The PDK used here is IHP SG13G2 with a modified .lib file: the timing, capacitance and power values were changed, while the .lef, .gds and wire RC files are unchanged. All results below are for the modified .lib, and differ from what the original PDK gives.

File: src/rtl/i2s_tx.sv
// i2s_tx: one-deep sample buffer plus I2S serialiser (BCLK/LRCLK/SDATA) driven from the system clock.
// Rev 1.0 - initial release.
`default_nettype none

module i2s_tx #(
  parameter int BCLK_DIV  = 8,
  parameter int SLOT_BITS = 32
) (
  input  logic        Clk,
  input  logic        Reset_n,
  input  logic [23:0] sample_in,
  input  logic        sample_valid,
  output logic        sample_ready,
  output logic        i2s_bclk,
  output logic        i2s_lrclk,
  output logic        i2s_sdata,
  output logic        frame_start,
  output logic        underrun
);

  localparam int              FRAME_BITS = 2 * SLOT_BITS;
  localparam int              CW         = $clog2(FRAME_BITS);
  localparam logic [7:0]      DIV_LAST   = 8'(BCLK_DIV - 1);
  localparam logic [CW-1:0]   BIT_LAST   = CW'(FRAME_BITS - 1);
  localparam logic [CW-1:0]   SLOT       = CW'(SLOT_BITS);

  logic [7:0]    div_cnt;
  logic [CW-1:0] bit_cnt;
  logic          hold_full;
  logic [23:0]   hold_reg;
  logic [23:0]   frame_reg;

  logic          tc;
  logic          fall;
  logic [CW-1:0] next_bit;
  logic [CW-1:0] slot_pos;
  logic          frame_load;
  logic          accept;
  logic          sdata_next;
  logic [4:0]    msb_idx;

  assign tc           = (div_cnt == DIV_LAST);
  assign fall         = tc && i2s_bclk;
  assign next_bit     = (bit_cnt == BIT_LAST) ? '0 : bit_cnt + 1'b1;
  assign slot_pos     = (next_bit >= SLOT) ? next_bit - SLOT : next_bit;
  assign frame_load   = fall && (next_bit == '0);
  assign accept       = sample_valid && !hold_full;
  assign sample_ready = !hold_full;

  // Slot position 0 is the I2S one-bit delay; positions 1..24 carry MSB..LSB.
  always_comb begin
    sdata_next = 1'b0;
    msb_idx    = 5'd0;
    if (slot_pos >= CW'(1) && slot_pos <= CW'(24)) begin
      msb_idx    = 5'(CW'(24) - slot_pos);
      sdata_next = frame_reg[msb_idx];
    end
  end

  always_ff @(posedge Clk or negedge Reset_n) begin
    if (!Reset_n) begin
      div_cnt     <= '0;
      bit_cnt     <= BIT_LAST;
      i2s_bclk    <= 1'b0;
      i2s_lrclk   <= 1'b0;
      i2s_sdata   <= 1'b0;
      frame_start <= 1'b0;
      underrun    <= 1'b0;
      hold_full   <= 1'b0;
      hold_reg    <= '0;
      frame_reg   <= '0;
    end else begin
      frame_start <= 1'b0;
      underrun    <= 1'b0;

      if (tc) begin
        div_cnt  <= '0;
        i2s_bclk <= ~i2s_bclk;
      end else begin
        div_cnt  <= div_cnt + 8'd1;
      end

      if (fall) begin
        bit_cnt   <= next_bit;
        i2s_lrclk <= (next_bit >= SLOT);
        i2s_sdata <= sdata_next;
      end

      // On an empty buffer the previous sample repeats and the gap is flagged.
      if (frame_load) begin
        frame_start <= 1'b1;
        if (hold_full) begin
          frame_reg <= hold_reg;
        end else begin
          underrun  <= 1'b1;
        end
      end

      if (accept) begin
        hold_reg  <= sample_in;
        hold_full <= 1'b1;
      end else if (frame_load) begin
        hold_full <= 1'b0;
      end
    end
  end

endmodule

`default_nettype wire

File: config.mk
export PLATFORM = ihp-sg13g2
export DESIGN_NAME = i2s_tx
export DESIGN_NICKNAME = d
export VERILOG_FILES = /design/src/rtl/i2s_tx.sv
export SDC_FILE = /design/constraint.sdc
export NUM_CORES = 1
export LEC_CHECK = 0
export ABC_CLOCK_PERIOD_IN_PS = 1200
export BUFFER_PORTS_ARGS = -buffer_cell sg13g2_buf_2
export CORE_MARGIN = 22
export CORE_UTILIZATION = 57
export DETAILED_ROUTE_END_ITERATION = 10
export HOLD_SLACK_MARGIN = 0.03
export LIB_FILES = /design/modified/sg13g2_stdcell_typ_1p20V_25C.lib
export PLACE_DENSITY = 0.8
export SYNTH_ARGS = -nofsm -noshare
export SYNTH_HDL_FRONTEND = slang
export SYNTH_SLANG_ARGS = --single-unit
File: constraint.sdc
create_clock -name Clk -period 1.2 [get_ports Clk]
set_clock_uncertainty 0.15 [all_clocks]
set_input_delay 0.36 -clock Clk [delete_from_list [all_inputs] [get_ports Clk]]
set_output_delay 0.36 -clock Clk [all_outputs]
set_load 0.02 [all_outputs]
File: ihp-sg13g2_excerpts/config.mk
# Some lines of ihp-sg13g2/config.mk
# The design's config.mk overrides what is set with ?=.
export DONT_USE_CELLS += \
sg13g2_lgcp_1 \
sg13g2_sighold \
sg13g2_slgcp_1 \
sg13g2_dfrbp_2
export IO_PLACER_V ?= Metal2
export IO_PLACER_H ?= Metal3
export CORE_MARGIN ?= 17.5
export PLACE_DENSITY ?= 0.65
export MIN_ROUTING_LAYER    ?= Metal2
export MAX_ROUTING_LAYER    ?= Metal5
File: ihp-sg13g2_excerpts/tech.lef
# Some lines of ihp-sg13g2/lef/sg13g2_tech.lef
LAYER Metal2
  TYPE ROUTING ;
  DIRECTION VERTICAL ;
  PITCH 0.48 ;
  WIDTH 0.20 ;
END Metal2
LAYER Metal3
  TYPE ROUTING ;
  DIRECTION HORIZONTAL ;
  PITCH 0.42 ;
  WIDTH 0.20 ;
END Metal3
LAYER Metal4
  TYPE ROUTING ;
  DIRECTION VERTICAL ;
  PITCH 0.48 ;
  WIDTH 0.20 ;
END Metal4
LAYER Metal5
  TYPE ROUTING ;
  DIRECTION HORIZONTAL ;
  PITCH 0.42 ;
  WIDTH 0.20 ;
END Metal5
# Some lines of ihp-sg13g2/lef/sg13g2_stdcell.lef
SITE CoreSite
  CLASS CORE ;
  SIZE 0.48 BY 3.78 ;
END CoreSite
File: ihp-sg13g2_excerpts/setRC.tcl
# Some lines of ihp-sg13g2/setRC.tcl
# Resistance in kohm and capacitance in pF, per um of wire. Final timing uses extracted values instead.
set_layer_rc -layer Metal2 -resistance 2.53519E-03 -capacitance 1.69121E-04
set_layer_rc -layer Metal3 -resistance 1.54329E-03 -capacitance 1.82832E-04
set_layer_rc -layer Metal4 -resistance 6.31424E-04 -capacitance 1.66454E-04
set_layer_rc -layer Metal5 -resistance 6.84051E-04 -capacitance 8.57431E-05
set_wire_rc -signal -resistance 2.07259E-03 -capacitance 1.73072E-04
set_wire_rc -clock -resistance 2.48603E-03 -capacitance 1.44812E-04
File: ihp-sg13g2_excerpts/modified/cells.lib
/* Modified .lib (not the original IHP SG13G2 values) */
/* An excerpt, not the whole library; the values are the modified ones that the flow read. Cells:
   for some kinds of gate, the type with the most instances after synthesis of run 1. Some cells of
   the worst setup path after synthesis of run 1 are included. Some of that path's arcs have their
   delay table, with only the index points near the path's slews and loads. Where several tables fit
   an arc's edges, the slowest sets its delay; tables that set no delay on this path are left out.
   The other tables are samples, cut to their first index points. Other cells, attributes and tables
   are omitted. */
/* /design/modified/sg13g2_stdcell_typ_1p20V_25C.lib (modified) */
library (sg13g2_stdcell_typ_1p20V_25C) {
  delay_model : table_lookup;
  capacitive_load_unit (1,pf);
  leakage_power_unit : "1pW";
  time_unit : "1ns";
  voltage_unit : "1V";
  nom_voltage : 1.2;
  power_lut_template (POWER_7x7ds1) {
    variable_1 : input_transition_time;
    variable_2 : total_output_net_capacitance;
  }
  lu_table_template (TIMING_DELAY_7x7ds1) {
    variable_1 : input_net_transition;
    variable_2 : total_output_net_capacitance;
  }
  power_lut_template (passive_POWER_7x1ds1) {
    variable_1 : input_transition_time;
  }
  cell (sg13g2_a221oi_1) {
    area : 14.5152;
    cell_leakage_power : 75.7709;
    pin (Y) {
      direction : "output";
      function : "!((A1*A2)+(B1*B2)+C1)";
      max_capacitance : 0.3;
      timing () {
        related_pin : "A1";
        timing_sense : negative_unate;
        timing_type : combinational;
        cell_rise (TIMING_DELAY_7x7ds1) {
          index_1 ("0.0186, 0.0966");
          index_2 ("0.001, 0.0234, 0.039");
          values ( \
            "0.0758209, 0.218219, 0.315894", \
            "0.0959473, 0.239838, 0.337756" \
          );
        }
      }
    }
    pin (A1) {
      direction : "input";
      capacitance : 0.00240291;
      rise_capacitance : 0.00238241;
      fall_capacitance : 0.0024234;
    }
    pin (A2) {
      direction : "input";
      capacitance : 0.002432;
      rise_capacitance : 0.00247112;
      fall_capacitance : 0.00239289;
    }
    pin (B1) {
      direction : "input";
      capacitance : 0.00236887;
      rise_capacitance : 0.00236213;
      fall_capacitance : 0.00237561;
    }
    pin (B2) {
      direction : "input";
      capacitance : 0.00244668;
      rise_capacitance : 0.00249905;
      fall_capacitance : 0.00239431;
    }
    pin (C1) {
      direction : "input";
      capacitance : 0.00231328;
      rise_capacitance : 0.00237603;
      fall_capacitance : 0.00225053;
    }
  }
  cell (sg13g2_and2_1) {
    area : 9.072;
    cell_leakage_power : 57.7962;
    pin (X) {
      direction : "output";
      function : "(A*B)";
      max_capacitance : 0.3;
      timing () {
        related_pin : "A";
        timing_sense : positive_unate;
        timing_type : combinational;
        cell_rise (TIMING_DELAY_7x7ds1) {
          index_1 ("0.0186, 0.0966, 0.174");
          index_2 ("0.001, 0.0234, 0.039");
          values ( \
            "0.0391155, 0.0796984, 0.105483", \
            "0.0581074, 0.0992645, 0.125004", \
            "0.0705705, 0.112215, 0.138088" \
          );
        }
      }
    }
    pin (A) {
      direction : "input";
      capacitance : 0.00213575;
      rise_capacitance : 0.00213727;
      fall_capacitance : 0.00213422;
    }
    pin (B) {
      direction : "input";
      capacitance : 0.00213034;
      rise_capacitance : 0.00217518;
      fall_capacitance : 0.0020855;
    }
  }
  cell (sg13g2_buf_1) {
    area : 7.2576;
    cell_leakage_power : 50.7458;
    pin (X) {
      direction : "output";
      function : "A";
      max_capacitance : 0.3;
      timing () {
        related_pin : "A";
        timing_sense : positive_unate;
        timing_type : combinational;
        cell_rise (TIMING_DELAY_7x7ds1) {
          index_1 ("0.0186, 0.0966, 0.174");
          index_2 ("0.001, 0.0234, 0.039, 0.0648");
          values ( \
            "0.0323056, 0.0749548, 0.103279, 0.150032", \
            "0.0539333, 0.0969982, 0.125369, 0.172048", \
            "0.0674622, 0.111006, 0.139323, 0.186081" \
          );
        }
      }
    }
    pin (A) {
      direction : "input";
      capacitance : 0.00244446;
      rise_capacitance : 0.00247615;
      fall_capacitance : 0.00241277;
    }
  }
  cell (sg13g2_dfrbpq_1) {
    area : 48.9888;
    cell_leakage_power : 321.625;
    pin (Q) {
      direction : "output";
      function : "IQ";
      max_capacitance : 0.3;
      timing () {
        related_pin : "CLK";
        timing_sense : non_unate;
        timing_type : rising_edge;
        cell_rise (TIMING_DELAY_7x7ds1) {
          index_1 ("0.0186, 0.0966, 0.174");
          index_2 ("0.001, 0.0234, 0.039");
          values ( \
            "0.0969134, 0.137365, 0.164221", \
            "0.120207, 0.161015, 0.187943", \
            "0.136122, 0.176855, 0.203776" \
          );
        }
      }
    }
    pin (CLK) {
      direction : "input";
      capacitance : 0.00310204;
      rise_capacitance : 0.00332567;
      fall_capacitance : 0.00284114;
      internal_power () {
        rise_power (passive_POWER_7x1ds1) {
          index_1 ("0.0186, 0.0966");
          values ( \
            "0.0104945, 0.0101275" \
          );
        }
      }
    }
    pin (D) {
      direction : "input";
      capacitance : 0.00158997;
      rise_capacitance : 0.00157867;
      fall_capacitance : 0.00160129;
    }
    pin (RESET_B) {
      direction : "input";
      capacitance : 0.00569706;
      rise_capacitance : 0.00570818;
      fall_capacitance : 0.00568779;
    }
    ff (IQ,IQN) {
      clear : "RESET_B'";
      clocked_on : "CLK";
      next_state : "D";
    }
  }
  cell (sg13g2_inv_1) {
    area : 5.4432;
    cell_leakage_power : 41.5821;
    pin (Y) {
      direction : "output";
      function : "!(A)";
      max_capacitance : 0.3;
      timing () {
        related_pin : "A";
        timing_sense : negative_unate;
        timing_type : combinational;
        cell_rise (TIMING_DELAY_7x7ds1) {
          index_1 ("0.0186, 0.0966");
          index_2 ("0.001, 0.0234, 0.039");
          values ( \
            "0.0119275, 0.0492402, 0.0743195", \
            "0.0231034, 0.0738798, 0.0999584" \
          );
        }
      }
    }
    pin (A) {
      direction : "input";
      capacitance : 0.00255203;
      rise_capacitance : 0.00259809;
      fall_capacitance : 0.00250598;
    }
  }
  cell (sg13g2_mux2_1) {
    area : 18.144;
    cell_leakage_power : 135.486;
    pin (X) {
      direction : "output";
      function : "(!S*A0)+(S*A1)";
      max_capacitance : 0.3;
      timing () {
        related_pin : "S";
        timing_sense : negative_unate;
        timing_type : combinational;
        when : "(A0 * !A1)";
        cell_fall (TIMING_DELAY_7x7ds1) {
          index_1 ("0.0186, 0.0966, 0.174");
          index_2 ("0.001, 0.0234");
          values ( \
            "0.115044, 0.169888", \
            "0.142753, 0.197538", \
            "0.160411, 0.215097" \
          );
        }
      }
      internal_power () {
        related_pin : "S";
        rise_power (POWER_7x7ds1) {
          index_1 ("0.0186, 0.0966");
          index_2 ("0.001, 0.0234");
          values ( \
            "0.00689835, 0.0071876", \
            "0.00682893, 0.00710351" \
          );
        }
      }
    }
    pin (A0) {
      direction : "input";
      capacitance : 0.00272494;
      rise_capacitance : 0.00276655;
      fall_capacitance : 0.00268332;
    }
    pin (A1) {
      direction : "input";
      capacitance : 0.00282692;
      rise_capacitance : 0.00286836;
      fall_capacitance : 0.00278547;
    }
    pin (S) {
      direction : "input";
      capacitance : 0.0049493;
      rise_capacitance : 0.00499466;
      fall_capacitance : 0.00490395;
    }
  }
  cell (sg13g2_nand2b_1) {
    area : 9.072;
    cell_leakage_power : 70.7399;
    pin (Y) {
      direction : "output";
      function : "!(!A_N*B)";
      max_capacitance : 0.3;
      timing () {
        related_pin : "A_N";
        timing_sense : positive_unate;
        timing_type : combinational;
        cell_rise (TIMING_DELAY_7x7ds1) {
          index_1 ("0.0186, 0.0966, 0.174");
          index_2 ("0.001, 0.0234, 0.039");
          values ( \
            "0.0317748, 0.0717134, 0.0982612", \
            "0.0521191, 0.0924058, 0.119068", \
            "0.0649498, 0.105605, 0.132225" \
          );
        }
      }
    }
    pin (A_N) {
      direction : "input";
      capacitance : 0.00199554;
      rise_capacitance : 0.00202217;
      fall_capacitance : 0.00196891;
    }
    pin (B) {
      direction : "input";
      capacitance : 0.00269258;
      rise_capacitance : 0.0027979;
      fall_capacitance : 0.00258727;
    }
  }
  cell (sg13g2_nor2_1) {
    area : 7.2576;
    cell_leakage_power : 63.8511;
    pin (Y) {
      direction : "output";
      function : "!(A+B)";
      max_capacitance : 0.3;
    }
    pin (A) {
      direction : "input";
      capacitance : 0.00282783;
      rise_capacitance : 0.00280133;
      fall_capacitance : 0.00285434;
    }
    pin (B) {
      direction : "input";
      capacitance : 0.00271473;
      rise_capacitance : 0.00278328;
      fall_capacitance : 0.00264617;
    }
  }
  cell (sg13g2_nor2b_1) {
    area : 9.072;
    pin (Y) {
      direction : "output";
      function : "!(A+!B_N)";
      max_capacitance : 0.3;
      timing () {
        related_pin : "B_N";
        timing_sense : positive_unate;
        timing_type : combinational;
        cell_rise (TIMING_DELAY_7x7ds1) {
          index_1 ("0.0186, 0.0966");
          index_2 ("0.001, 0.0234, 0.039");
          values ( \
            "0.0661394, 0.186943, 0.269554", \
            "0.0969947, 0.218026, 0.300892" \
          );
        }
      }
    }
    pin (A) {
      direction : "input";
      capacitance : 0.00271884;
      rise_capacitance : 0.00278756;
      fall_capacitance : 0.00265011;
    }
    pin (B_N) {
      direction : "input";
      capacitance : 0.00210731;
      rise_capacitance : 0.0021354;
      fall_capacitance : 0.00207924;
    }
  }
  cell (sg13g2_o21ai_1) {
    area : 9.072;
    cell_leakage_power : 59.5208;
    pin (Y) {
      direction : "output";
      function : "!((A1+A2)*B1)";
      max_capacitance : 0.3;
      timing () {
        related_pin : "A1";
        timing_sense : negative_unate;
        timing_type : combinational;
        cell_rise (TIMING_DELAY_7x7ds1) {
          index_1 ("0.0186, 0.0966, 0.174");
          index_2 ("0.001, 0.0234, 0.039");
          values ( \
            "0.0474575, 0.158775, 0.234999", \
            "0.0676973, 0.181783, 0.258207", \
            "0.0808576, 0.201473, 0.278177" \
          );
        }
      }
    }
    pin (A1) {
      direction : "input";
      capacitance : 0.00414701;
      rise_capacitance : 0.00426094;
      fall_capacitance : 0.00403307;
    }
    pin (A2) {
      direction : "input";
      capacitance : 0.00410894;
      rise_capacitance : 0.00433887;
      fall_capacitance : 0.003879;
    }
    pin (B1) {
      direction : "input";
      capacitance : 0.00394784;
      rise_capacitance : 0.00405853;
      fall_capacitance : 0.00383716;
    }
  }
  cell (sg13g2_or4_1) {
    area : 14.5152;
    cell_leakage_power : 54.608;
    pin (X) {
      direction : "output";
      function : "(A+B+C+D)";
      max_capacitance : 0.3;
      timing () {
        related_pin : "A";
        timing_sense : positive_unate;
        timing_type : combinational;
        cell_rise (TIMING_DELAY_7x7ds1) {
          index_1 ("0.0186, 0.0966");
          index_2 ("0.001, 0.0234");
          values ( \
            "0.047285, 0.0960337", \
            "0.077441, 0.126083" \
          );
        }
      }
    }
    pin (A) {
      direction : "input";
      capacitance : 0.00287251;
      rise_capacitance : 0.00288713;
      fall_capacitance : 0.00285789;
    }
    pin (B) {
      direction : "input";
      capacitance : 0.00277184;
      rise_capacitance : 0.0028108;
      fall_capacitance : 0.00273289;
    }
    pin (C) {
      direction : "input";
      capacitance : 0.00273547;
      rise_capacitance : 0.00279206;
      fall_capacitance : 0.0026789;
    }
    pin (D) {
      direction : "input";
      capacitance : 0.00264434;
      rise_capacitance : 0.00276009;
      fall_capacitance : 0.00252859;
    }
  }
  cell (sg13g2_xnor2_1) {
    area : 14.5152;
    cell_leakage_power : 114.913;
    pin (Y) {
      direction : "output";
      function : "!(A^B)";
      max_capacitance : 0.3;
      timing () {
        related_pin : "A";
        timing_sense : non_unate;
        timing_type : combinational;
        cell_rise (TIMING_DELAY_7x7ds1) {
          index_1 ("0.0186, 0.0966");
          index_2 ("0.001, 0.0234, 0.039");
          values ( \
            "0.0326377, 0.111849, 0.165808", \
            "0.0491627, 0.13115, 0.185327" \
          );
        }
      }
      internal_power () {
        related_pin : "B";
        rise_power (POWER_7x7ds1) {
          index_1 ("0.0186, 0.0966");
          index_2 ("0.001, 0.0234");
          values ( \
            "0.00525008, 0.00522826", \
            "0.00502753, 0.00513158" \
          );
        }
      }
    }
    pin (A) {
      direction : "input";
      capacitance : 0.00494718;
      rise_capacitance : 0.00497638;
      fall_capacitance : 0.00491797;
    }
    pin (B) {
      direction : "input";
      capacitance : 0.00447771;
      rise_capacitance : 0.00449646;
      fall_capacitance : 0.00445897;
    }
  }
}
(results with the modified .lib)
Yosys cells after proc, flatten, opt, wreduce, memory -nomap -nowiden:

Index checks and enable logic that the tools add are counted.

* register bits: 68
* bits in latches: 0
* bits in writable memories: 0
* ROM bits: 0
* input port bits: 27
* output and inout port bits: 6
* logic and storage cells: 40
* memories: 0

* add/subtract/negate cells: 4
* multiply operators: 0
* divide/modulo/power cells: 0
* magnitude comparators: 4
* eq/ne operators: 2
* shift operators: 0
* muxes and demuxes: 11
* bitwise gates (word level): 1
* reductions and logical operators: 8

Operators with widths (count)
* $mux 6: 2
* $add 8x1->8 const B: 1
* $eq 8x3->1 const B: 1
* $mux 8: 1
* $mux 1: 7
* $add 6x1->6 const B: 1
* $eq 6x6->1 const B: 1
* $ge 6x1->1 const B: 1
* $ge 6x6->1 const B: 1
* $le 6x5->1 const B: 1
* $logic_not 6->1: 1
* $lt 5x6->1 const B: 1
* $sub 6x6->6 const B: 1
* $bmux 1 s5: 1
* $sub 5x5->5 const A: 1
* $logic_and 1x1->1: 4
* $reduce_and 2->1: 1
* $reduce_bool 2->1: 1
* $logic_not 1->1: 1
* $not 1->1: 1

Depth between registers and ports, before layout:

Gate-level depths: netlist of run 1.

* word-level depth: 8
* mapped depth: 8
* mapped depth without buffers: 5

Least setup slack after synthesis of run 1:

OpenSTA, ideal clock, no wires.

* kind: input -> register
* start: input sample_valid
* end: register hold_reg[0]
* setup time: 0.074 ns
* arrival: 0.801 ns
* required time: 0.976 ns
* setup slack: 0.174 ns
* stages: 4
* buffers on the path: 2
* cells stage by stage: nor2b_1 -> buf_1 -> buf_1 -> mux2_1

* word-level cells in the longest chain between the ends: 1

RTL lines
* from (decl): RTL line 12 `input logic sample_valid,`
* $logic_and 1x1->1: RTL line 47 `assign accept = sample_valid && !hold_full;`
* to (signal assigned): RTL line 100 `hold_reg <= sample_in;`
* to (decl): RTL line 30 `logic [23:0] hold_reg;`

Every way passes these cells.
A chain may end at the register's enable or synchronous reset.

Final worst setup path of run 1:

* start: register div_cnt[4]
* end: register frame_reg[18]

* word-level cells in the longest chain between the ends: 4

RTL lines
* from (decl): RTL line 27 `logic [7:0] div_cnt;`
* from (signal assigned): RTL line 80 `div_cnt <= div_cnt + 8'd1;`
* $eq 8x3->1: RTL line 42 `assign tc = (div_cnt == DIV_LAST);`
* $logic_and 1x1->1: RTL line 43 `assign fall = tc && i2s_bclk;`
* $logic_and 1x1->1: RTL line 46 `assign frame_load = fall && (next_bit == '0);`
* $reduce_and 2->1 (no source line)
* to (signal assigned): RTL line 93 `frame_reg <= hold_reg;`
* to (decl): RTL line 31 `logic [23:0] frame_reg;`

Every way passes these cells.

Cells and area after synthesis of run 1, for the excerpt's cell types:

Instances and area
* dfrbpq_1: count 68, area 3331.2 sq um
* mux2_1: count 53, area 961.6 sq um
* xnor2_1: count 10, area 145.2 sq um
* o21ai_1: count 7, area 63.5 sq um
* inv_1: count 7, area 38.1 sq um
* nand2b_1: count 5, area 45.4 sq um
* buf_1: count 5, area 36.3 sq um
* nor2_1: count 4, area 29.0 sq um
* and2_1: count 3, area 27.2 sq um
* a221oi_1: count 1, area 14.5 sq um
* or4_1: count 1, area 14.5 sq um
* nor2b_1: count 1, area 9.1 sq um
* types not in the excerpt (15): count 33, area 509.8 sq um
* total: count 198, area 5225.5 sq um

Worst setup path after synthesis of run 1, arc by arc:

OpenSTA, ideal clock, no wires.

* kind: input -> register
* input arrival: 0.3600 ns

Arcs
* nor2b_1: arc B_N -> Y, edges rise -> rise, input transition 0.0000 ns, load capacitance 0.0025 pF, cell delay 0.0667 ns
* buf_1: arc A -> X, edges rise -> rise, input transition 0.0381 ns, load capacitance 0.0249 pF, cell delay 0.0832 ns
* buf_1: arc A -> X, edges rise -> rise, input transition 0.0714 ns, load capacitance 0.0500 pF, cell delay 0.1381 ns
* mux2_1: arc S -> X, edges rise -> fall, input transition 0.1371 ns, load capacitance 0.0016 pF, cell delay 0.1535 ns

* arrival: 0.8015 ns
* required time: 0.9757 ns
* setup slack: 0.1742 ns

(results with the modified .lib)
==> impl_metrics.toml, run 1 <==
[critical_path]
path_max_fanout = 8
end_kind = "flip-flop"
crit_arrival_ns = 1.05
worstSetupPathType = "flip-flop to flip-flop"
setup.worst_path.start_class = "flip-flop"
worst_r2r_path_depth = 6
cp.required_ns = 1.19

[yosys]
yosys.area_share.simple_pct = 5.87
synth_comb_area_leader = "multiplexers"
muxShareOfSynthArea_pct = 21.3
seq_area_frac_synth_pct = 63.8
synth_top_cell_by_area = "dfrbpq_1"
synth_ff_type = "dfrbpq_1"
synth_compound_area_share_pct = 1.67
synth_area_leaders = "dfrbpq_1, mux2_1, mux4_1"
netlist_area_um2 = 5230
synth.avg_cell_area_um2 = 26.4
synth_cells = 198
synth_xor_area_share_pct = 3.89
synth-seq-cells = 68
yosysTopAreaCellShare_pct = 63.7
syn_nets = 225
yosys_warnings = 1
ys_types = 27

[timing]
max_slew_margin_pct = 91.4
rsz0062_at_grt = "no"
fmax_mhz = 941
period_minus_slack_ns = 1.06
fin_crit_sh_pct = 88.6
finalHoldViolCount = 0
worstMarginPinSlew_ns = 0.216
fin_tns_setup_ns = 0
drv_fanout = 1
finalMaxSlewViolations = 0
setup_viol = 0

[layout]
layout_common_cells = "dfrbpq_1, mux2_1, buf_2"
final_common_cell = "dfrbpq_1"
syn_to_final_growth_pct = 18.5
nets = 298
num_antenna_cells = 0
layout-drive-gt1-share_pct = 24.9
post-route-util_pct = 68.6

[power_and_ir_drop]
ir_worst_vdd_mv = 5.02
power.total_mw = 4.83
p_int_mw = 4.00
p_per_area_nw_per_um2 = 780
swShare_pct = 17.1
clockPowerShare_pct = 29.5
netSwitchingPower_uw = 827
pwr-share-seq_pct = 66.3
power_leakage_nw = 164
comb_power_share_pct = 4.2

[grt]
grt_util_all_layers_pct = 5.67
grt_pass1_vias = 1741
grt_pass1_wl_um = 11800
grt_max_degree = 17
antenna_found_initial = 0
grt_overflow = 0

[routing]
route.metal3.wl_um = 3120
num_vias = 1639
wl_metal4_um = 120
ant_nets = 0
metal2Wirelength_um = 4300
drtIter0Drc = 89
drc = 0
drtPass1Iterations = 4
viasPerCell = 5.83
wire_per_inst_um = 26.8
routed_wl_um = 7540

[cts]
clk_latency_ns = 0.21
clockBufferDepth = 2
cts_setup_buffers = 0
cts_tree = "built"
clock-sinks = 68
clock-root-buffer = "buf_4"
h-tree-depth = 4
clkTransAtPathRegs_ns = 0.02
cts_buffers = 17
cts_resized = 0

[floorplanning]
core_area_um2 = 9030
well_tap_count = 0
die_h_um = 140
placementRows = 25
ioPinCount = 33
die-area_um2 = 19500
start_util_pct = 57.9
die_w_um = 140

[placement]
hpwl_um = 5520
place_congestion = 0.511
port_buffers = 32

[hold_path]
worstHoldPathType = "flip-flop to flip-flop"
whs_path_depth = 1

[job]
cap_violations = 0

[status]
status = "finished, violations left"
violations = "max-fanout violations"
worst paths after layout:
kind	from	endpoint	slack (ns)
max	div_cnt[4]$_DFF_PN0_	frame_reg[18]$_DFFE_PN0P_	0.14
min	div_cnt[6]$_DFF_PN0_	div_cnt[6]$_DFF_PN0_	0.03
max reg2reg	div_cnt[4]$_DFF_PN0_	frame_reg[18]$_DFFE_PN0P_	0.14
min reg2reg	div_cnt[6]$_DFF_PN0_	div_cnt[6]$_DFF_PN0_	0.03
max in group asynchronous	Reset_n	hold_reg[17]$_DFFE_PN0P_	0.51
min in group asynchronous	Reset_n	hold_reg[1]$_DFFE_PN0P_	0.12
worst max-delay path, stage by stage (launching register included):
cell      delay, ns
dfrbpq_1       0.12
nor4_2         0.18
and4_1         0.15
nand4_1        0.08
buf_4          0.08
buf_1          0.11
mux2_1         0.13
cells by family after synthesis:
family | count (synthesis)
buffers and inverters | 19
AND/OR/NAND/NOR | 31
multiplexers | 57
flip-flops | 68
AO/OA/AOI/OAI | 9
XOR/XNOR | 14
stage by stage:
stage                     cell area (um^2)  setup slack [ns]  std cells  hold slack (ns)
after global routing                  6190            0.0796        281           0.0439
after global placement                5590             0.161        246          0.00656
after floorplan                       5230             0.174        198        -0.000963
after CTS                             6190             0.128        281           0.0301
final                                 6190             0.137        281           0.0284
after detailed placement              5590             0.132        246          0.00948
synthesized netlist by cell type, types with 3 or more instances:
cell type and n:
nand4_1 3, mux2_1 53, and2_1 3, xnor2_1 10
mux4_1 4, nand2b_1 5, nand2_1 4, buf_1 5
buf_4 3, o21ai_1 7, xor2_1 4, inv_1 7
nor2_1 4, nand3_1 3, dfrbpq_1 68
area by class of cell:
class	count	area, um^2
Multi-Input combinational cell	111	1710
Timing Repair Buffer	66	611
Sequential cell	68	3330
Fill cell	378	2830
Inverter	7	38.1
Clock buffer	29	501
layer usage:
| layer | share of wire (%) | track usage [%] | vias up |
|---|---|---|---|
| Metal2 | 57 | 14.8 | 692 |
| Metal3 | 41 | 8.58 | 33 |
| Metal4 | 1.6 | 0.0484 | 2 |
| Metal1 | - | - | 912 |
| Metal5 | 0.013 | 0 | - |
power by group through the flow:
| stage | Clock, mW | Combinational [mW] | Sequential [mW] |
|---|---|---|---|
| final | 1.42 | 0.202 | 3.21 |
| after floorplan | 0 | 0.121 | 3.19 |
| after CTS | 1.46 | 0.204 | 3.21 |
| after detailed placement | 0 | 0.200 | 3.22 |
| after global routing | 1.54 | 0.222 | 3.22 |
| after global placement | 0 | 0.191 | 3.22 |
repair_timing:
item / 4_1_cts / 5_1_grt
hold endpoints to repair: 5 / 0
hold buffers: 6 / 0
setup endpoints to repair: 0 / 0
Note: power is estimated with default switching activity, not from simulation.
==> inputs of run 2 (changes only) <==
--- a/config.mk
+++ b/config.mk
@@ -13,6 +13,7 @@
 export HOLD_SLACK_MARGIN = 0.03
 export LIB_FILES = /design/modified/sg13g2_stdcell_typ_1p20V_25C.lib
 export PLACE_DENSITY = 0.8
+export SETUP_SLACK_MARGIN = 0.5
 export SYNTH_ARGS = -nofsm -noshare
 export SYNTH_HDL_FRONTEND = slang
 export SYNTH_SLANG_ARGS = --single-unit
(results with the modified .lib)
==> impl_metrics.toml, run 2 (synthesis results as in run 1) <==
[timing]
max_slew_margin_pct = 94.2
fmax_mhz = 950
drv_fanout = 1
worstMarginPinSlew_ns = 0.146
fin_tns_setup_ns = 0
layout_setup_ws_ns = 0.147
fin_crit_sh_pct = 87.7
setup_viol = 0
finalMaxSlewViolations = 0
rsz0062_at_grt = "yes"
finalHoldViolCount = 0
period_minus_slack_ns = 1.05

[critical_path]
path_max_fanout = 3
worst_r2r_path_depth = 11
crit_arrival_ns = 1.04
worstReg2RegStart = "div_cnt[6]$_DFF_PN0_"
worstSetupPathType = "flip-flop to flip-flop"
end_kind = "flip-flop"
rrSetupSlack_ns = 0.15
worstReg2RegEnd = "hold_full$_DFFE_PN0P_"
cp.required_ns = 1.19
setup.worst_path.start_class = "flip-flop"

[layout]
layout-drive-gt1-share_pct = 36.2
layout_common_cells = "dfrbpq_1, buf_2, mux2_1"
final_common_cell = "dfrbpq_1"
n_fill_cell = 328
num_antenna_cells = 0
syn_to_final_growth_pct = 30.0
nets = 332
post-route-util_pct = 75.3
fin_cells = 315

[grt]
antenna_found_initial = 0
grt_pass1_wl_um = 12200
grt_max_degree = 17
grt_overflow = 0
grt_pass1_vias = 1913
grt_util_all_layers_pct = 5.78

[placement]
place_congestion = 0.500
pre_cts_ws_ns = 0.149
port_buffers = 32
hpwl_um = 5050
place_inst = 248

[hold_path]
min_to = "div_cnt[2]$_DFF_PN0_"
hold_path_startpoint = "div_cnt[1]$_DFF_PN0_"
worstHoldPathType = "flip-flop to flip-flop"
whs_path_depth = 2

[routing]
drtPass1Iterations = 4
drtIter0Drc = 74
num_vias = 1762
ant_nets = 0
drc = 0
routed_wl_um = 7830
wire_per_inst_um = 24.9
viasPerCell = 5.59

[floorplanning]
die_h_um = 140
ioPinCount = 33
placementRows = 25
die-area_um2 = 19500
die_w_um = 140
well_tap_count = 0
start_util_pct = 57.9
core_area_um2 = 9030

[status]
violations = "max-fanout violations"
status = "finished, violations left"

[cts]
clock-sinks = 68
clkTransAtPathRegs_ns = 0.02
clock-root-buffer = "buf_4"
clockBufferDepth = 2
clk_latency_ns = 0.21
h-tree-depth = 4
cts_buffers = 17
cts_tree = "built"

[power_and_ir_drop]
p_per_area_nw_per_um2 = 708
power_leakage_nw = 142
power.total_mw = 4.81
ir_worst_vdd_mv = 6.08

[job]
cap_violations = 0
-- run 2: changes by cell type in the layout (fill, tap and decap cells not counted), moves of 2 or more --
cell | before | now
buf_1 | 20 | 32
buf_2 | 51 | 56
buf_8 | 16 | 34
dfrbpq_1 | 68 | 57
dfrbpq_2 | 0 | 11
dlygate4sd3_1 | 6 | 4
nor2_1 | 4 | 1
nor2_2 | 0 | 3
nor4_1 | 2 | 0
nor4_2 | 1 | 3
-- run 2: layer usage --
metal   GRT usage [%]  wire, um  vias to the layer above
Metal5              0         0                        -
Metal4          0.194       134                        0
Metal3           9.09      3240                       19
Metal2           14.5      4460                      759
Metal1              -         -                      984
-- run 2: final cells by class --
cell class / count / area (um^2) / area share, %
Multi-Input combinational cell: 111 / 1750 / 25.8
Timing Repair Buffer: 100 / 1150 / 16.9
Inverter: 7 / 39.9 / 0.588
Clock buffer: 29 / 501 / 7.37
Sequential cell: 68 / 3350 / 49.3
-- run 2: how the worst max path moves through the flow --
stage	startpoint	endpoint	slack, ns	cells after the start
2_1_floorplan	sample_valid	hold_reg[0]$_DFFE_PN0P_	0.29	4
4_1_cts	div_cnt[5]$_DFF_PN0_	hold_full$_DFFE_PN0P_	0.25	11
3_3_place_gp	sample_valid	hold_reg[17]$_DFFE_PN0P_	0.16	5
3_5_place_dp	sample_valid	hold_reg[0]$_DFFE_PN0P_	0.15	5
6_report	div_cnt[6]$_DFF_PN0_	hold_full$_DFFE_PN0P_	0.15	11
5_1_grt	div_cnt[6]$_DFF_PN0_	hold_full$_DFFE_PN0P_	0.12	11
-- run 2: what timing repair did --
item,in CTS,in global routing
resized for setup,40,17
endpoints found under the hold margin,3,0
hold buffers,4,0
setup buffers,23,11
setup endpoints to repair,71,68
pin swaps,7,11
-- run 2: through the flow --
stage | hold slack [ns] | area, um^2
after detailed placement | 0.00785 | 5660
final | 0.0277 | 6790
after global routing | 0.0357 | 6790
after global placement | 0.00647 | 5660
after floorplan | -0.000963 | 5320
after CTS | 0.0301 | 6660
-- run 2: where the power goes --
| group | internal (mW) | switching, mW | total [mW] |
|---|---|---|---|
| Sequential | 3.13 | 0.0768 | 3.21 |
| Combinational | 0.125 | 0.0775 | 0.202 |
| Clock | 0.758 | 0.644 | 1.40 |
| Total | 4.01 | 0.798 | 4.81 |
-- run 2: critical path, stage by stage (launching register included) --
cell and delay, ns:
dfrbpq_2 0.12, nor4_2 0.14, and4_2 0.12, nand4_1 0.09, buf_1 0.06, buf_2 0.05, buf_2 0.05, buf_2 0.05
buf_2 0.05, buf_1 0.04, o21ai_1 0.04, inv_1 0.03
